$ cat src/rtl/dspi_pkg.sv
// Shared DSPI encodings: backward instruction commands, control opcodes,
// packet type bit positions and the out-of-range read fill pattern.
package dspi_pkg;

    typedef enum logic [1:0] {
        IDLE    = 2'd0,
        REQUEST = 2'd1,
        REWIND  = 2'd2,
        RESET   = 2'd3
    } instr_cmd_e;

    localparam int TYPE_DATA_BIT = 0;
    localparam int TYPE_CTRL_BIT = 1;

    localparam logic [1:0] TYPE_BUBBLE = 2'b00;
    localparam logic [1:0] TYPE_DATA   = 2'b01;
    localparam logic [1:0] TYPE_CTRL   = 2'b10;

    // Relative opcodes live in ChunkID[MSB-1:0] when ChunkID[MSB] is set.
    localparam int CP_R_CTRL_READ_REQUEST_32b  = 0;
    localparam int CP_R_CTRL_WRITE_32b         = 1;
    localparam int CP_A_CTRL_READ_RESPONSE_32b = 1;

    localparam logic [31:0] CTRL_READ_FILL = 32'hBADA_DD00;

endpackage

$ cat src/rtl/dspi_pipe_stage.sv
// One registered slot of the DSPI packet bundle; reset empties the slot.
module dspi_pipe_stage #(
    parameter int DATA_WIDTH  = 512,
    parameter int SID_W       = 4,
    parameter int CKID_W      = 5,
    parameter int CHID_W      = 10,
    parameter int STATE_WIDTH = 32
)(
    input  logic                   clk,
    input  logic                   rstn,
    input  logic [DATA_WIDTH-1:0]  i_data,
    input  logic [1:0]             i_type,
    input  logic                   i_last,
    input  logic [SID_W-1:0]       i_streamId,
    input  logic [CKID_W-1:0]      i_chunkId,
    input  logic [CHID_W-1:0]      i_channelId,
    input  logic [STATE_WIDTH-1:0] i_state,
    output logic [DATA_WIDTH-1:0]  o_data,
    output logic [1:0]             o_type,
    output logic                   o_last,
    output logic [SID_W-1:0]       o_streamId,
    output logic [CKID_W-1:0]      o_chunkId,
    output logic [CHID_W-1:0]      o_channelId,
    output logic [STATE_WIDTH-1:0] o_state
);

    logic [DATA_WIDTH-1:0]  r_data;
    logic [1:0]             r_type;
    logic                   r_last;
    logic [SID_W-1:0]       r_streamId;
    logic [CKID_W-1:0]      r_chunkId;
    logic [CHID_W-1:0]      r_channelId;
    logic [STATE_WIDTH-1:0] r_state;

    always_ff @(posedge clk or negedge rstn) begin
        if (!rstn) begin
            r_data      <= '0;
            r_type      <= '0;
            r_last      <= 1'b0;
            r_streamId  <= '0;
            r_chunkId   <= '0;
            r_channelId <= '0;
            r_state     <= '0;
        end else begin
            r_data      <= i_data;
            r_type      <= i_type;
            r_last      <= i_last;
            r_streamId  <= i_streamId;
            r_chunkId   <= i_chunkId;
            r_channelId <= i_channelId;
            r_state     <= i_state;
        end
    end

    assign o_data      = r_data;
    assign o_type      = r_type;
    assign o_last      = r_last;
    assign o_streamId  = r_streamId;
    assign o_chunkId   = r_chunkId;
    assign o_channelId = r_channelId;
    assign o_state     = r_state;

endmodule

$ cat src/rtl/dspi_ctrl_reg_node.sv
// DSPI pipeline node with a local control register file: consumes relative-addressed
// control packets aimed at itself and forwards everything else with fixed latency.
module dspi_ctrl_reg_node
    import dspi_pkg::*;
#(
    parameter int DATA_WIDTH                  = 512,
    parameter int STREAM_ID_NUM               = 16,
    parameter int CHUNK_ID_NUM                = 32,
    parameter int CHANNEL_ID_NUM              = 1024,
    parameter int STATE_WIDTH                 = 32,
    parameter int NUM_REGS                    = 8,
    parameter int LATENCY                     = 1,
    parameter int INSTRUCTION_WIDTH           = 2,
    parameter int INSTRUCTION_PARAMETER_WIDTH = 16
)(
    input  logic                                    clk,
    input  logic                                    rstn,
    input  logic [DATA_WIDTH-1:0]                   Front_Data,
    input  logic [1:0]                              Front_Type,
    input  logic                                    Front_Last,
    input  logic [$clog2(STREAM_ID_NUM)-1:0]        Front_StreamID,
    input  logic [$clog2(CHUNK_ID_NUM)-1:0]         Front_ChunkID,
    input  logic [$clog2(CHANNEL_ID_NUM)-1:0]       Front_ChannelID,
    input  logic [STATE_WIDTH-1:0]                  Front_State,
    output logic [DATA_WIDTH-1:0]                   Back_Data,
    output logic [1:0]                              Back_Type,
    output logic                                    Back_Last,
    output logic [$clog2(STREAM_ID_NUM)-1:0]        Back_StreamID,
    output logic [$clog2(CHUNK_ID_NUM)-1:0]         Back_ChunkID,
    output logic [$clog2(CHANNEL_ID_NUM)-1:0]       Back_ChannelID,
    output logic [STATE_WIDTH-1:0]                  Back_State,
    input  logic [INSTRUCTION_WIDTH-1:0]            Back_InstructionType,
    input  logic [$clog2(STREAM_ID_NUM)-1:0]        Back_InstructionStreamID,
    input  logic [$clog2(CHANNEL_ID_NUM)-1:0]       Back_InstructionChannelID,
    input  logic [INSTRUCTION_PARAMETER_WIDTH-1:0]  Back_InstructionParameter,
    output logic [INSTRUCTION_WIDTH-1:0]            Front_InstructionType,
    output logic [$clog2(STREAM_ID_NUM)-1:0]        Front_InstructionStreamID,
    output logic [$clog2(CHANNEL_ID_NUM)-1:0]       Front_InstructionChannelID,
    output logic [INSTRUCTION_PARAMETER_WIDTH-1:0]  Front_InstructionParameter,
    output logic [32*NUM_REGS-1:0]                  Reg_Out,
    output logic [NUM_REGS-1:0]                     Reg_WrStrobe
);

    localparam int SID_W  = $clog2(STREAM_ID_NUM);
    localparam int CKID_W = $clog2(CHUNK_ID_NUM);
    localparam int CHID_W = $clog2(CHANNEL_ID_NUM);
    localparam int OPW    = CKID_W - 1;
    localparam int NWORDS = DATA_WIDTH / 32;

    logic [31:0]            r_regs [NUM_REGS];
    logic [NUM_REGS-1:0]    r_wrStrobe;

    logic                   w_isRel;
    logic [OPW-1:0]         w_opcode;
    logic [7:0]             w_addr;
    logic [31:0]            w_readVal;
    logic [NUM_REGS-1:0]    w_wrEn;

    logic [DATA_WIDTH-1:0]  w_nxtData;
    logic [1:0]             w_nxtType;
    logic                   w_nxtLast;
    logic [SID_W-1:0]       w_nxtStreamId;
    logic [CKID_W-1:0]      w_nxtChunkId;
    logic [CHID_W-1:0]      w_nxtChannelId;
    logic [STATE_WIDTH-1:0] w_nxtState;

    logic [DATA_WIDTH-1:0]  r_s1Data;
    logic [1:0]             r_s1Type;
    logic                   r_s1Last;
    logic [SID_W-1:0]       r_s1StreamId;
    logic [CKID_W-1:0]      r_s1ChunkId;
    logic [CHID_W-1:0]      r_s1ChannelId;
    logic [STATE_WIDTH-1:0] r_s1State;

    logic [INSTRUCTION_WIDTH-1:0]           r_instrType;
    logic [SID_W-1:0]                       r_instrStreamId;
    logic [CHID_W-1:0]                      r_instrChannelId;
    logic [INSTRUCTION_PARAMETER_WIDTH-1:0] r_instrParameter;

    assign w_isRel  = Front_ChunkID[CKID_W-1];
    assign w_opcode = Front_ChunkID[OPW-1:0];
    assign w_addr   = Front_State[7:0];

    // Stage-1 decode: illegal type 2'b11 is folded into a plain control beat.
    always_comb begin
        w_nxtData      = Front_Data;
        w_nxtType      = Front_Type;
        w_nxtLast      = Front_Last;
        w_nxtStreamId  = Front_StreamID;
        w_nxtChunkId   = Front_ChunkID;
        w_nxtChannelId = Front_ChannelID;
        w_nxtState     = Front_State;
        w_wrEn         = '0;
        w_readVal      = CTRL_READ_FILL;
        for (int i = 0; i < NUM_REGS; i++) begin
            if (w_addr == 8'(i)) begin
                w_readVal = r_regs[i];
            end
        end
        if (Front_Type[TYPE_CTRL_BIT]) begin
            w_nxtType = TYPE_CTRL;
            if (w_isRel) begin
                if (Front_ChannelID != '0) begin
                    w_nxtChannelId = Front_ChannelID - CHID_W'(1);
                end else if (w_opcode == OPW'(CP_R_CTRL_READ_REQUEST_32b)) begin
                    w_nxtData      = {NWORDS{w_readVal}};
                    w_nxtLast      = 1'b1;
                    w_nxtChunkId   = {1'b0, OPW'(CP_A_CTRL_READ_RESPONSE_32b)};
                    w_nxtChannelId = '0;
                end else begin
                    w_nxtType = TYPE_BUBBLE;
                    if (w_opcode == OPW'(CP_R_CTRL_WRITE_32b)) begin
                        for (int i = 0; i < NUM_REGS; i++) begin
                            w_wrEn[i] = (w_addr == 8'(i));
                        end
                    end
                end
            end
        end
    end

    always_ff @(posedge clk or negedge rstn) begin
        if (!rstn) begin
            for (int i = 0; i < NUM_REGS; i++) begin
                r_regs[i] <= '0;
            end
            r_wrStrobe <= '0;
        end else begin
            for (int i = 0; i < NUM_REGS; i++) begin
                if (w_wrEn[i]) begin
                    r_regs[i] <= Front_Data[31:0];
                end
            end
            r_wrStrobe <= w_wrEn;
        end
    end

    always_ff @(posedge clk or negedge rstn) begin
        if (!rstn) begin
            r_s1Data      <= '0;
            r_s1Type      <= '0;
            r_s1Last      <= 1'b0;
            r_s1StreamId  <= '0;
            r_s1ChunkId   <= '0;
            r_s1ChannelId <= '0;
            r_s1State     <= '0;
        end else begin
            r_s1Data      <= w_nxtData;
            r_s1Type      <= w_nxtType;
            r_s1Last      <= w_nxtLast;
            r_s1StreamId  <= w_nxtStreamId;
            r_s1ChunkId   <= w_nxtChunkId;
            r_s1ChannelId <= w_nxtChannelId;
            r_s1State     <= w_nxtState;
        end
    end

    always_ff @(posedge clk or negedge rstn) begin
        if (!rstn) begin
            r_instrType      <= INSTRUCTION_WIDTH'(IDLE);
            r_instrStreamId  <= '0;
            r_instrChannelId <= '0;
            r_instrParameter <= '0;
        end else begin
            r_instrType      <= Back_InstructionType;
            r_instrStreamId  <= Back_InstructionStreamID;
            r_instrChannelId <= Back_InstructionChannelID;
            r_instrParameter <= Back_InstructionParameter;
        end
    end

    logic [DATA_WIDTH-1:0]  w_pData      [LATENCY];
    logic [1:0]             w_pType      [LATENCY];
    logic                   w_pLast      [LATENCY];
    logic [SID_W-1:0]       w_pStreamId  [LATENCY];
    logic [CKID_W-1:0]      w_pChunkId   [LATENCY];
    logic [CHID_W-1:0]      w_pChannelId [LATENCY];
    logic [STATE_WIDTH-1:0] w_pState     [LATENCY];

    assign w_pData[0]      = r_s1Data;
    assign w_pType[0]      = r_s1Type;
    assign w_pLast[0]      = r_s1Last;
    assign w_pStreamId[0]  = r_s1StreamId;
    assign w_pChunkId[0]   = r_s1ChunkId;
    assign w_pChannelId[0] = r_s1ChannelId;
    assign w_pState[0]     = r_s1State;

    // Stages after the first only add delay so every beat sees exactly LATENCY cycles.
    for (genvar g = 1; g < LATENCY; g++) begin : g_delay
        dspi_pipe_stage #(
            .DATA_WIDTH  (DATA_WIDTH),
            .SID_W       (SID_W),
            .CKID_W      (CKID_W),
            .CHID_W      (CHID_W),
            .STATE_WIDTH (STATE_WIDTH)
        ) u_stage (
            .clk         (clk),
            .rstn        (rstn),
            .i_data      (w_pData[g-1]),
            .i_type      (w_pType[g-1]),
            .i_last      (w_pLast[g-1]),
            .i_streamId  (w_pStreamId[g-1]),
            .i_chunkId   (w_pChunkId[g-1]),
            .i_channelId (w_pChannelId[g-1]),
            .i_state     (w_pState[g-1]),
            .o_data      (w_pData[g]),
            .o_type      (w_pType[g]),
            .o_last      (w_pLast[g]),
            .o_streamId  (w_pStreamId[g]),
            .o_chunkId   (w_pChunkId[g]),
            .o_channelId (w_pChannelId[g]),
            .o_state     (w_pState[g])
        );
    end

    assign Back_Data      = w_pData[LATENCY-1];
    assign Back_Type      = w_pType[LATENCY-1];
    assign Back_Last      = w_pLast[LATENCY-1];
    assign Back_StreamID  = w_pStreamId[LATENCY-1];
    assign Back_ChunkID   = w_pChunkId[LATENCY-1];
    assign Back_ChannelID = w_pChannelId[LATENCY-1];
    assign Back_State     = w_pState[LATENCY-1];

    for (genvar g = 0; g < NUM_REGS; g++) begin : g_regOut
        assign Reg_Out[32*g +: 32] = r_regs[g];
    end

    assign Reg_WrStrobe               = r_wrStrobe;
    assign Front_InstructionType      = r_instrType;
    assign Front_InstructionStreamID  = r_instrStreamId;
    assign Front_InstructionChannelID = r_instrChannelId;
    assign Front_InstructionParameter = r_instrParameter;

endmodule

$ cat config.mk
export PLATFORM = ihp-sg13g2
export DESIGN_NAME = dspi_ctrl_reg_node
export DESIGN_NICKNAME = d
export VERILOG_FILES = /design/src/rtl/dspi_pkg.sv /design/src/rtl/dspi_pipe_stage.sv /design/src/rtl/dspi_ctrl_reg_node.sv
export SDC_FILE = /design/constraint.sdc
export NUM_CORES = 1
export LEC_CHECK = 0
export BUFFER_PORTS_ARGS = -buffer_cell sg13g2_buf_2
export CAP_MARGIN = 40
export CELL_PAD_IN_SITES_DETAIL_PLACEMENT = 1
export CELL_PAD_IN_SITES_GLOBAL_PLACEMENT = 1
export CORE_AREA = 24 24 470 473
export CTS_BUF_LIST = sg13g2_buf_16
export CTS_CLUSTER_SIZE = 5
export DETAILED_ROUTE_END_ITERATION = 12
export DIE_AREA = 0 0 494 497
export MAX_ROUTING_LAYER = Metal4
export PLACE_DENSITY_LB_ADDON = 0.2
export SYNTH_ARGS = -nofsm -noshare
export SYNTH_HDL_FRONTEND = slang
export SYNTH_SLANG_ARGS = --single-unit
$ cat constraint.sdc
create_clock -name clk -period 2.6 [get_ports clk]
set_input_delay 0.26 -clock clk [delete_from_list [all_inputs] [get_ports clk]]
set_output_delay 0.26 -clock clk [all_outputs]
set_load 0.1 [all_outputs]
==> out/metrics.cfg, run 1 <==
[status]
status=complete, but fails checks
failed_checks=max-fanout violations

[final_layout]
final-instance-count-excl-fill=5057
drive_gt1_share_pct=37.8
fillCellCount=12219
seq_area_mm2=0.0422
design_area_mm2=0.0969
syn_to_final_growth_pct=53.1
final_nets=5641
multi_input_area_mm2=0.0159

[logic_synthesis]
yosysMostFrequentCell=dfrbpq_1
synth_top_cell_area_share_pct=66.7
synthTopCellsByArea=dfrbpq_1 67%, mux2_1 8.5%, a21o_1 5.3%, buf_8 3.0%, a21oi_2 2.7%
netlist_area_mm2=0.0633
ys_seq_area_share_pct=66.7
syn_inst=2528
synth_warnings=1
synth_area_per_cell_um2=25.0
synth_compound_area_share_pct=11.3
synth.distinct_cells=35
synthesis.nets=3128
ys_ff_latch=862
synthTopCellsByCount=862 x dfrbpq_1, 298 x mux2_1, 264 x a21o_1
synth-simple-area-share_pct=4.11
synth_ff_type=dfrbpq_1
synth_comb_area_leader=compound AO/OA/AOI/OAI gates
synth_top_area_cell=dfrbpq_1
synth-xor-area-share_pct=0.0229
muxShareOfSynthArea_pct=9.63

[worst_setup_path]
path_cells=dlygate4sd3_1, buf_2, nor3_1, buf_1, nand4_1, nor2_2, buf_4, mux2_1
crit_buf_inv=4
end_kind=register
crit_type=in2reg
crit_arrival_ns=2.68
slowest_delay_ns=0.52
worstSetupStartpointType=input pin
crit_path_top_delay_cell=nor2_2
critical-path-top-delay-family=simple AND/OR/NAND/NOR gates
crit_fanout=8
required_ns=2.90

[clocking]
cts_tree=done
postCtsSetupBuffers=0
clk-insertion-delay-late_ns=0.43
cts_resized=0
cts_hold_buf=600
cts_sinks=862
cts-root-buf=buf_16
cts_buffers=222
htree_levels=5
clockBufferDepth=4
path_clk_slew_ns=0.02

[detailed_routing]
drt_iter0_markers=2413
dr.pass1.iters=5
route.detailed.drc=0
vias_per_cell=6.16
wl_mm=274
ant_nets=0
wl_per_cell_um=54.2
vias=31128

[floorplan]
initial_core_util_pct=31.8
taps=0
die_y_um=497
fp.dieW_um=494
core-area_mm2=0.199
placementRows=118
die_area_mm2=0.246
io_pins=1462

[worst_hold_path]
hold_path_class=in2reg

[grt]
grt_max_degree=17
grt_usage_pct=19.2
first_global_vias=33276
grt-ovfl-total=0
grt_pass1_wl_mm=361
grt_antenna_before_repair=11

[power_and_ir_drop]
power.density_mw_per_mm2=419
p_leak_uw=6.92
ir_drop_mv=8.01
p_total_uw=40600

[timing]
slew_headroom_pct=79.6
maxSlewViolCount=0
fanout_violations=1
rsz0062_at_grt=no
setup_violations=0
fin_setup_tns_ns=0
min_period_over_period_pct=91.6
hold_viol_final=0
worstMarginPinSlew_ns=0.511
finalCriticalPeriod_ns=2.38
fmax_mhz=420
fin_worst_skew_ns=0.0159

[flow_run]
maxCapViolations=0

[place]
io_buffer_count=1461
routabilityCongestion=0.879
dpl-instance-area_mm2=0.0764
dp_hpwl_mm=216
placedCellCount=4217

## through the flow
step	worst slack (ns)	hold WS [ns]	util, %
after detailed placement	0.257	0.325	38.4
after global routing	0.224	0.00123	48.7
after CTS	0.414	0.00119	48.7
after global placement	0.287	0.321	38.4
final	0.219	0.0800	48.7
after floorplan	1.11	0.292	-
## power breakdown
part           internal, uW  switching, uW
registers             18100            108
logic                  1220           2640
clock network         13100           5380
total                 32400           8120
## logic make-up (layout without fill, tap and decap cells)
family,after synthesis,count (layout)
flip-flops,862,862
AO/OA/AOI/OAI,599,599
buffers and inverters,467,2992
multiplexers,316,316
AND/OR/NAND/NOR,283,283
XOR/XNOR,1,1
other,0,4
## tightest hold or removal path, stage by stage
cell     delay [ns]
buf_2          0.07
inv_1          0.05
a21oi_1        0.08
## path summary, 6_finish.rpt
kind | startpoint | end | slack, ns | depth (start not counted)
setup / recovery | Front_ChannelID[8] | Reg_Out[23] | 0.22 | 8
hold / removal | Front_Data[84] | Back_Data[84] | 0.08 | 3
setup reg to reg | Reg_Out[15] | Back_Data[271] | 0.99 | 7
hold reg to reg | Reg_Out[162] | Reg_Out[162] | 0.33 | 1
max in group asynchronous | rstn | Reg_Out[67] | 1.44 | 5
min in group asynchronous | rstn | Back_Data[483] | 0.41 | 2
## state kept, by name, summed over array words and instances, names as in the netlist, 5 cells and up
register                    flops
Back_Data                     512
Reg_Out                       256
Back_State                     32
Front_InstructionParameter     16
Back_ChannelID                 10
Front_InstructionChannelID     10
Reg_WrStrobe                    8
Back_ChunkID                    5
## per-layer routing
metal / global-route usage (%) / vias up / wire [um]
Metal1: - / 14379 / -
Metal5: - / - / 0
Metal4: 1.00 / 0 / 10300
Metal2: 32.4 / 15920 / 137000
Metal3: 23.1 / 829 / 127000
## final cells by class
class,count,share of cell area [%]
antenna,4,0.0225
sequential,862,43.6
inverter,213,1.20
multi-input combinational,1199,16.4
timing repair buffer,2543,27.8
clock inverter,1,0.0112
clock buffer,235,11.0
## placed cells by master, fill, tap and decap left out, types with 21 or more instances in the layout
cell type,count
a21o_1,264
a21oi_1,131
a21oi_2,116
a22oi_1,21
and2_1,28
buf_1,401
buf_16,235
buf_2,1514
dfrbpq_1,862
dlygate4sd3_1,600
inv_1,211
mux2_1,298
nand2_1,37
nand4_1,28
nor2_1,75
nor3_1,40
o21ai_1,49
Note: power is estimated with default switching activity, not from simulation.
==> run 2, diff against run 1 <==
--- a/config.mk
+++ b/config.mk
@@ -14,8 +14,10 @@
 export CTS_CLUSTER_SIZE = 5
 export DETAILED_ROUTE_END_ITERATION = 12
 export DIE_AREA = 0 0 494 497
+export HOLD_SLACK_MARGIN = 0.1
 export MAX_ROUTING_LAYER = Metal4
 export PLACE_DENSITY_LB_ADDON = 0.2
+export RECOVER_POWER = 50
 export SYNTH_ARGS = -nofsm -noshare
 export SYNTH_HDL_FRONTEND = slang
 export SYNTH_SLANG_ARGS = --single-unit
==> constraint.sdc (replaced) <==
create_clock -name clk -period 2.6 [get_ports clk]
set_input_delay 0.65 -clock clk [delete_from_list [all_inputs] [get_ports clk]]
set_output_delay 0.65 -clock clk [all_outputs]
set_load 0.1 [all_outputs]
==> out/metrics.cfg, run 2 (synthesis results as in run 1) <==
[timing]
min_period_over_period_pct=84.7  ; -6.9 points
setup_violations=0  ; unchanged
fin_worst_skew_ns=0.0169  ; +0.000996 ns
slew_headroom_pct=79.7  ; about the same
fanout_violations=1  ; unchanged
worstMarginPinSlew_ns=0.509  ; -0.00166 ns
maxSlewViolCount=0  ; unchanged
hold_viol_final=0  ; unchanged
rsz0062_at_grt=no
fmax_mhz=454  ; +8.1%
finalCriticalPeriod_ns=2.20  ; -0.179 ns
fin_setup_tns_ns=0  ; unchanged

[floorplan]
io_pins=1462  ; unchanged
die_area_mm2=0.246  ; unchanged
core-area_mm2=0.199  ; unchanged
taps=0  ; unchanged
initial_core_util_pct=31.8  ; unchanged
die_y_um=497  ; unchanged
fp.dieW_um=494  ; unchanged
placementRows=118  ; unchanged

[grt]
grt_pass1_wl_mm=331  ; -8.2%
first_global_vias=30350  ; -8.8%
grt-ovfl-total=0  ; unchanged
grt_antenna_before_repair=9  ; -2
grt_usage_pct=17.8  ; -1.3 points
grt_max_degree=17  ; unchanged

[worst_setup_path]
path_common_cell=buf_1
r2r_slack_ns=1.08  ; +0.09 ns
slowest_delay_ns=0.35  ; -0.17 ns
crit_buf_inv=5  ; +1
path_cells=buf_1, nor3_1, buf_1, nand4_1, buf_1, nor2_2, buf_1, buf_1, mux2_1
crit_path_top_delay_cell=buf_1
critical-path-top-delay-family=buffers and inverters
end_kind=register
crit_fanout=8  ; unchanged
worstSetupStartpointType=input pin
required_ns=2.90  ; about the same
crit_type=in2reg
crit_arrival_ns=2.50  ; -0.18 ns

[detailed_routing]
drt_iter0_markers=1756  ; -27%
ant_nets=0  ; unchanged
wl_mm=255  ; -7.2%
vias_per_cell=6.19  ; +0.59%
dr.pass1.iters=8  ; +3
route.detailed.drc=0  ; unchanged
wl_per_cell_um=56.5  ; +4.1%
vias=27905  ; -10%

[worst_hold_path]
hold_path_class=in2reg

[place]
dpl-instance-area_mm2=0.0775  ; +1.4%
dp_hpwl_mm=216  ; about the same
routabilityCongestion=0.878  ; -0.18%
io_buffer_count=1461  ; unchanged

[final_layout]
drive_gt1_share_pct=35.0  ; -2.8 points
fillCellCount=12707  ; +4.0%
design_area_mm2=0.0873  ; -10%
largest_reg_flops=512  ; unchanged
final_cell_mix=1153 x buf_2, 862 x dfrbpq_1, 782 x buf_1, 298 x mux2_1, 264 x a21o_1
syn_to_final_growth_pct=37.9
final_nets=5090  ; -9.8%
mostFrequentLayoutCell=buf_2

[clocking]
clk-insertion-delay-late_ns=0.43  ; about the same
path_clk_slew_ns=0.02  ; about the same
cts_tree=done
cts_hold_buf=0  ; -100%
postCtsSetupBuffers=0  ; unchanged
cts_buffers=222  ; unchanged
cts_sinks=862  ; unchanged
clockBufferDepth=4  ; unchanged
htree_levels=5  ; unchanged
cts_resized=0  ; unchanged
cts-root-buf=buf_16

[power_and_ir_drop]
p_total_uw=39600  ; -2.3%
power.density_mw_per_mm2=454  ; +8.6%
p_leak_uw=7.37  ; +6.6%
ir_drop_mv=10.3  ; +28%

[flow_run]
maxCapViolations=0  ; unchanged

[status]
failed_checks=max-fanout violations
status=complete, but fails checks

-- run 2: path summary, 6_finish.rpt --
check                                              startpoint                              to  cells past startpoint
worst max-delay path                       Front_ChannelID[8]                    Reg_Out[103]                      9
worst min-delay path            Back_InstructionParameter[11]  Front_InstructionParameter[11]                      1
worst max register to register                    Reg_Out[52]                  Back_Data[148]                      7
worst min register to register                    Reg_Out[46]                     Reg_Out[46]                      1
max in group asynchronous                                rstn                  Back_Data[206]                      5
min in group asynchronous                                rstn                  Back_Data[237]                      2
-- run 2: power by group --
group          switching, uW  total [uW]  internal [uW]
clock                   5220       18300          13100
sequential              89.8       18200          18100
combinational           2440        3120            678
total                   7750       39600          31900
-- run 2: metrics by stage --
| step | worst slack (ns) | utilization, % | hold WS, ns | cells |
|---|---|---|---|---|
| after detailed placement | 0.0106 | 39.0 | 0.324 | 4266 |
| after floorplan | 0.724 | - | 0.609 | 2528 |
| after global placement | 0.0647 | 39.0 | 0.321 | 4266 |
| after CTS | 0.544 | 44.3 | 0.170 | 4502 |
| after global routing | 0.290 | 43.9 | 0.178 | 4507 |
| final | 0.398 | 43.9 | 0.314 | 4507 |
-- run 2: cell type report --
| type | count | area [um^2] | area share (%) |
|---|---|---|---|
| antenna | 5 | 27.2 | 0.0312 |
| clock buffer | 235 | 10700 | 12.2 |
| clock inverter | 1 | 10.9 | 0.0125 |
| inverter | 213 | 1160 | 1.33 |
| multi-input combinational | 1199 | 15900 | 18.2 |
| sequential | 862 | 42200 | 48.4 |
| timing repair buffer | 1992 | 17300 | 19.8 |
-- run 2: per-layer routing --
layer | GRT usage (%) | wire, um | vias up | share of wire [%]
Metal5 | - | 0 | - | 0
Metal1 | - | - | 13277 | -
Metal4 | 0.534 | 6260 | 0 | 2.5
Metal3 | 22.1 | 121000 | 464 | 48
Metal2 | 29.8 | 127000 | 14164 | 50
==> run 3, diff against run 2 <==
--- a/config.mk
+++ b/config.mk
@@ -9,11 +9,11 @@
 export CAP_MARGIN = 40
 export CELL_PAD_IN_SITES_DETAIL_PLACEMENT = 1
 export CELL_PAD_IN_SITES_GLOBAL_PLACEMENT = 1
-export CORE_AREA = 24 24 470 473
+export CORE_AREA = 24 24 477 480
 export CTS_BUF_LIST = sg13g2_buf_16
 export CTS_CLUSTER_SIZE = 5
 export DETAILED_ROUTE_END_ITERATION = 12
-export DIE_AREA = 0 0 494 497
+export DIE_AREA = 0 0 501 504
 export HOLD_SLACK_MARGIN = 0.1
 export MAX_ROUTING_LAYER = Metal4
 export PLACE_DENSITY_LB_ADDON = 0.2
==> constraint.sdc (replaced) <==
create_clock -name clk -period 2 [get_ports clk]
set_input_delay 0.5 -clock clk [delete_from_list [all_inputs] [get_ports clk]]
set_output_delay 0.5 -clock clk [all_outputs]
set_load 0.1 [all_outputs]
==> out/metrics.cfg, run 3 (synthesis results as in run 1) <==
[worst_setup_path]
crit_type=in2reg
crit_arrival_ns=2.32  ; -0.18 ns
crit_buf_inv=6  ; +1
crit_fanout=8  ; unchanged
path_cells=dlygate4sd3_1, buf_1, nor4_2, buf_2, buf_2, nand2_1, a21oi_1, nor3_2, buf_8, buf_8, a21oi_1
end_kind=register
worstSetupStartpointType=input pin
slowest_delay_ns=0.36  ; about the same
crit_path_top_delay_cell=dlygate4sd3_1
critical-path-top-delay-family=buffers and inverters
required_ns=2.28  ; -0.62 ns

[clocking]
clockBufferDepth=4  ; unchanged
path_clk_slew_ns=0.02  ; about the same
htree_levels=5  ; unchanged
cts_buffers=222  ; unchanged
clk-insertion-delay-late_ns=0.43  ; about the same
cts-root-buf=buf_16
cts_sinks=862  ; unchanged
cts_tree=done

[floorplan]
die_y_um=504  ; +1.4%
core-area_mm2=0.204  ; +2.4%
io_pins=1462  ; unchanged
taps=0  ; unchanged
die_area_mm2=0.253  ; +2.8%
initial_core_util_pct=31.1  ; -0.74 points
placementRows=119  ; +0.85%
fp.dieW_um=501  ; +1.4%

[flow_run]
maxCapViolations=0  ; unchanged

[final_layout]
seq_area_mm2=0.0422  ; unchanged
fillCellCount=12869  ; +1.3%
drive_gt1_share_pct=36.9  ; +1.8 points
multi_input_area_mm2=0.0159  ; about the same
final_cell_mix=1161 x buf_2, 862 x dfrbpq_1, 724 x buf_1, 298 x mux2_1, 264 x a21o_1
syn_to_final_growth_pct=44.7
final_nets=5258  ; +3.3%
mostFrequentLayoutCell=buf_2
largest_reg_flops=512  ; unchanged

[timing]
min_period_over_period_pct=102
rsz0062_at_grt=no
fmax_mhz=489
finalCriticalPeriod_ns=2.05
fin_ws_ns=-0.0462  ; -0.444 ns
fin_worst_skew_ns=0.0159  ; -0.000982 ns
slew_headroom_pct=79.4  ; -0.34 points
setup_violations=4  ; +4
hold_viol_final=0  ; unchanged
fanout_violations=1  ; unchanged
worstMarginPinSlew_ns=0.518  ; +0.00849 ns
timing.hold.ws_ns=0.227  ; -0.0867 ns
maxSlewViolCount=0  ; unchanged

[grt]
grt_usage_pct=18.0  ; +0.19 points
grt_max_degree=17  ; unchanged
grt_pass1_wl_mm=345  ; +4.1%
grt_antenna_before_repair=18  ; +9
grt-ovfl-total=0  ; unchanged
first_global_vias=31116  ; +2.5%

[status]
failed_checks=max-fanout violations, negative setup slack
status=complete, but fails checks

[power_and_ir_drop]
p_total_uw=51900  ; +31%
p_leak_uw=7.50  ; +1.7%
power.density_mw_per_mm2=567  ; +25%
ir_drop_mv=9.42  ; -8.5%

[place]
dp_hpwl_mm=221  ; +2.5%
routabilityCongestion=0.895  ; +2.0%
io_buffer_count=1461  ; unchanged
pre_cts_slack_ns=-0.161  ; -0.172 ns

[detailed_routing]
wl_mm=264  ; +3.9%
wl_per_cell_um=56.5  ; about the same
route.detailed.drc=0  ; unchanged
drt_iter0_markers=1712  ; -2.5%
dr.pass1.iters=5  ; -3
ant_nets=0  ; unchanged
vias=28659  ; +2.7%
vias_per_cell=6.12  ; -1.1%

[worst_hold_path]
hold_path_class=in2reg

==> run 3: changes by cell type in the layout (fill, tap and decap cells not counted), sizes merged <==
cell / delta
dlygate4sd3: +83
buf: +85
antennanp: +7
==> run 3: timing repair <==
action,CTS,global route
hold buffers,82,1
gates resized for setup,0,3
setup endpoints to repair,0,32
setup buffers,0,3
endpoints found under the hold margin,82,1
==> run 3: worst paths after layout <==
kind,startpoint,to,slack [ns],depth (start not counted)
min in group asynchronous,rstn,Back_Type[0],0.74,2
setup / recovery,Front_State[4],Back_Data[241],-0.05,11
hold reg to reg,Reg_Out[246],Reg_Out[246],0.33,1
hold / removal,Front_Type[0],Back_Type[0],0.23,2
setup reg to reg,Reg_Out[27],Back_Data[187],0.58,9
max in group asynchronous,rstn,Back_Data[370],0.17,5
==> run 3: through the flow <==
stage / TNS, ns / instances / instance area (um^2) / util (%)
after floorplan: 0 / 2528 / 63300 / -
after global placement: -10.33 / 4347 / 80400 / 39.5
after detailed placement: -12.47 / 4348 / 80400 / 39.5
after CTS: 0 / 4666 / 92400 / 45.4
after global routing: 0 / 4682 / 91600 / 45.0
final: -0.0829 / 4682 / 91600 / 45.0
==> run 3: layout make-up <==
type                    count  area share, %
flip-flops and latches    862           46.1
repair buffers           2160           23.6
multi-input cells        1199           17.3
clock buffers             235           11.6
inverters                 213           1.27
diodes                     12         0.0713
clock inverters             1         0.0119
==> run 3: worst register-to-register path: stages (launching register included) <==
cell	delay [ns]
dfrbpq_1	0.21
mux2_1	0.13
a221oi_1	0.24
buf_2	0.15
o21ai_1	0.08
buf_4	0.09
o21ai_1	0.13
buf_8	0.13
buf_1	0.09
a21oi_1	0.04
==> run 3: power breakdown <==
part | internal, uW | switching, uW
combinational | 1000 | 3230
sequential | 23500 | 120
clock | 17000 | 6950
==> run 3: layer usage <==
| layer | part of all wire, % | GRT usage, % | vias up | wire length [um] |
|---|---|---|---|---|
| Metal4 | 2.0 | 0.424 | 0 | 5380 |
| Metal5 | 0 | - | - | 0 |
| Metal1 | - | - | 13611 | - |
| Metal2 | 51 | 30.3 | 14568 | 134000 |
| Metal3 | 47 | 22.3 | 480 | 125000 |
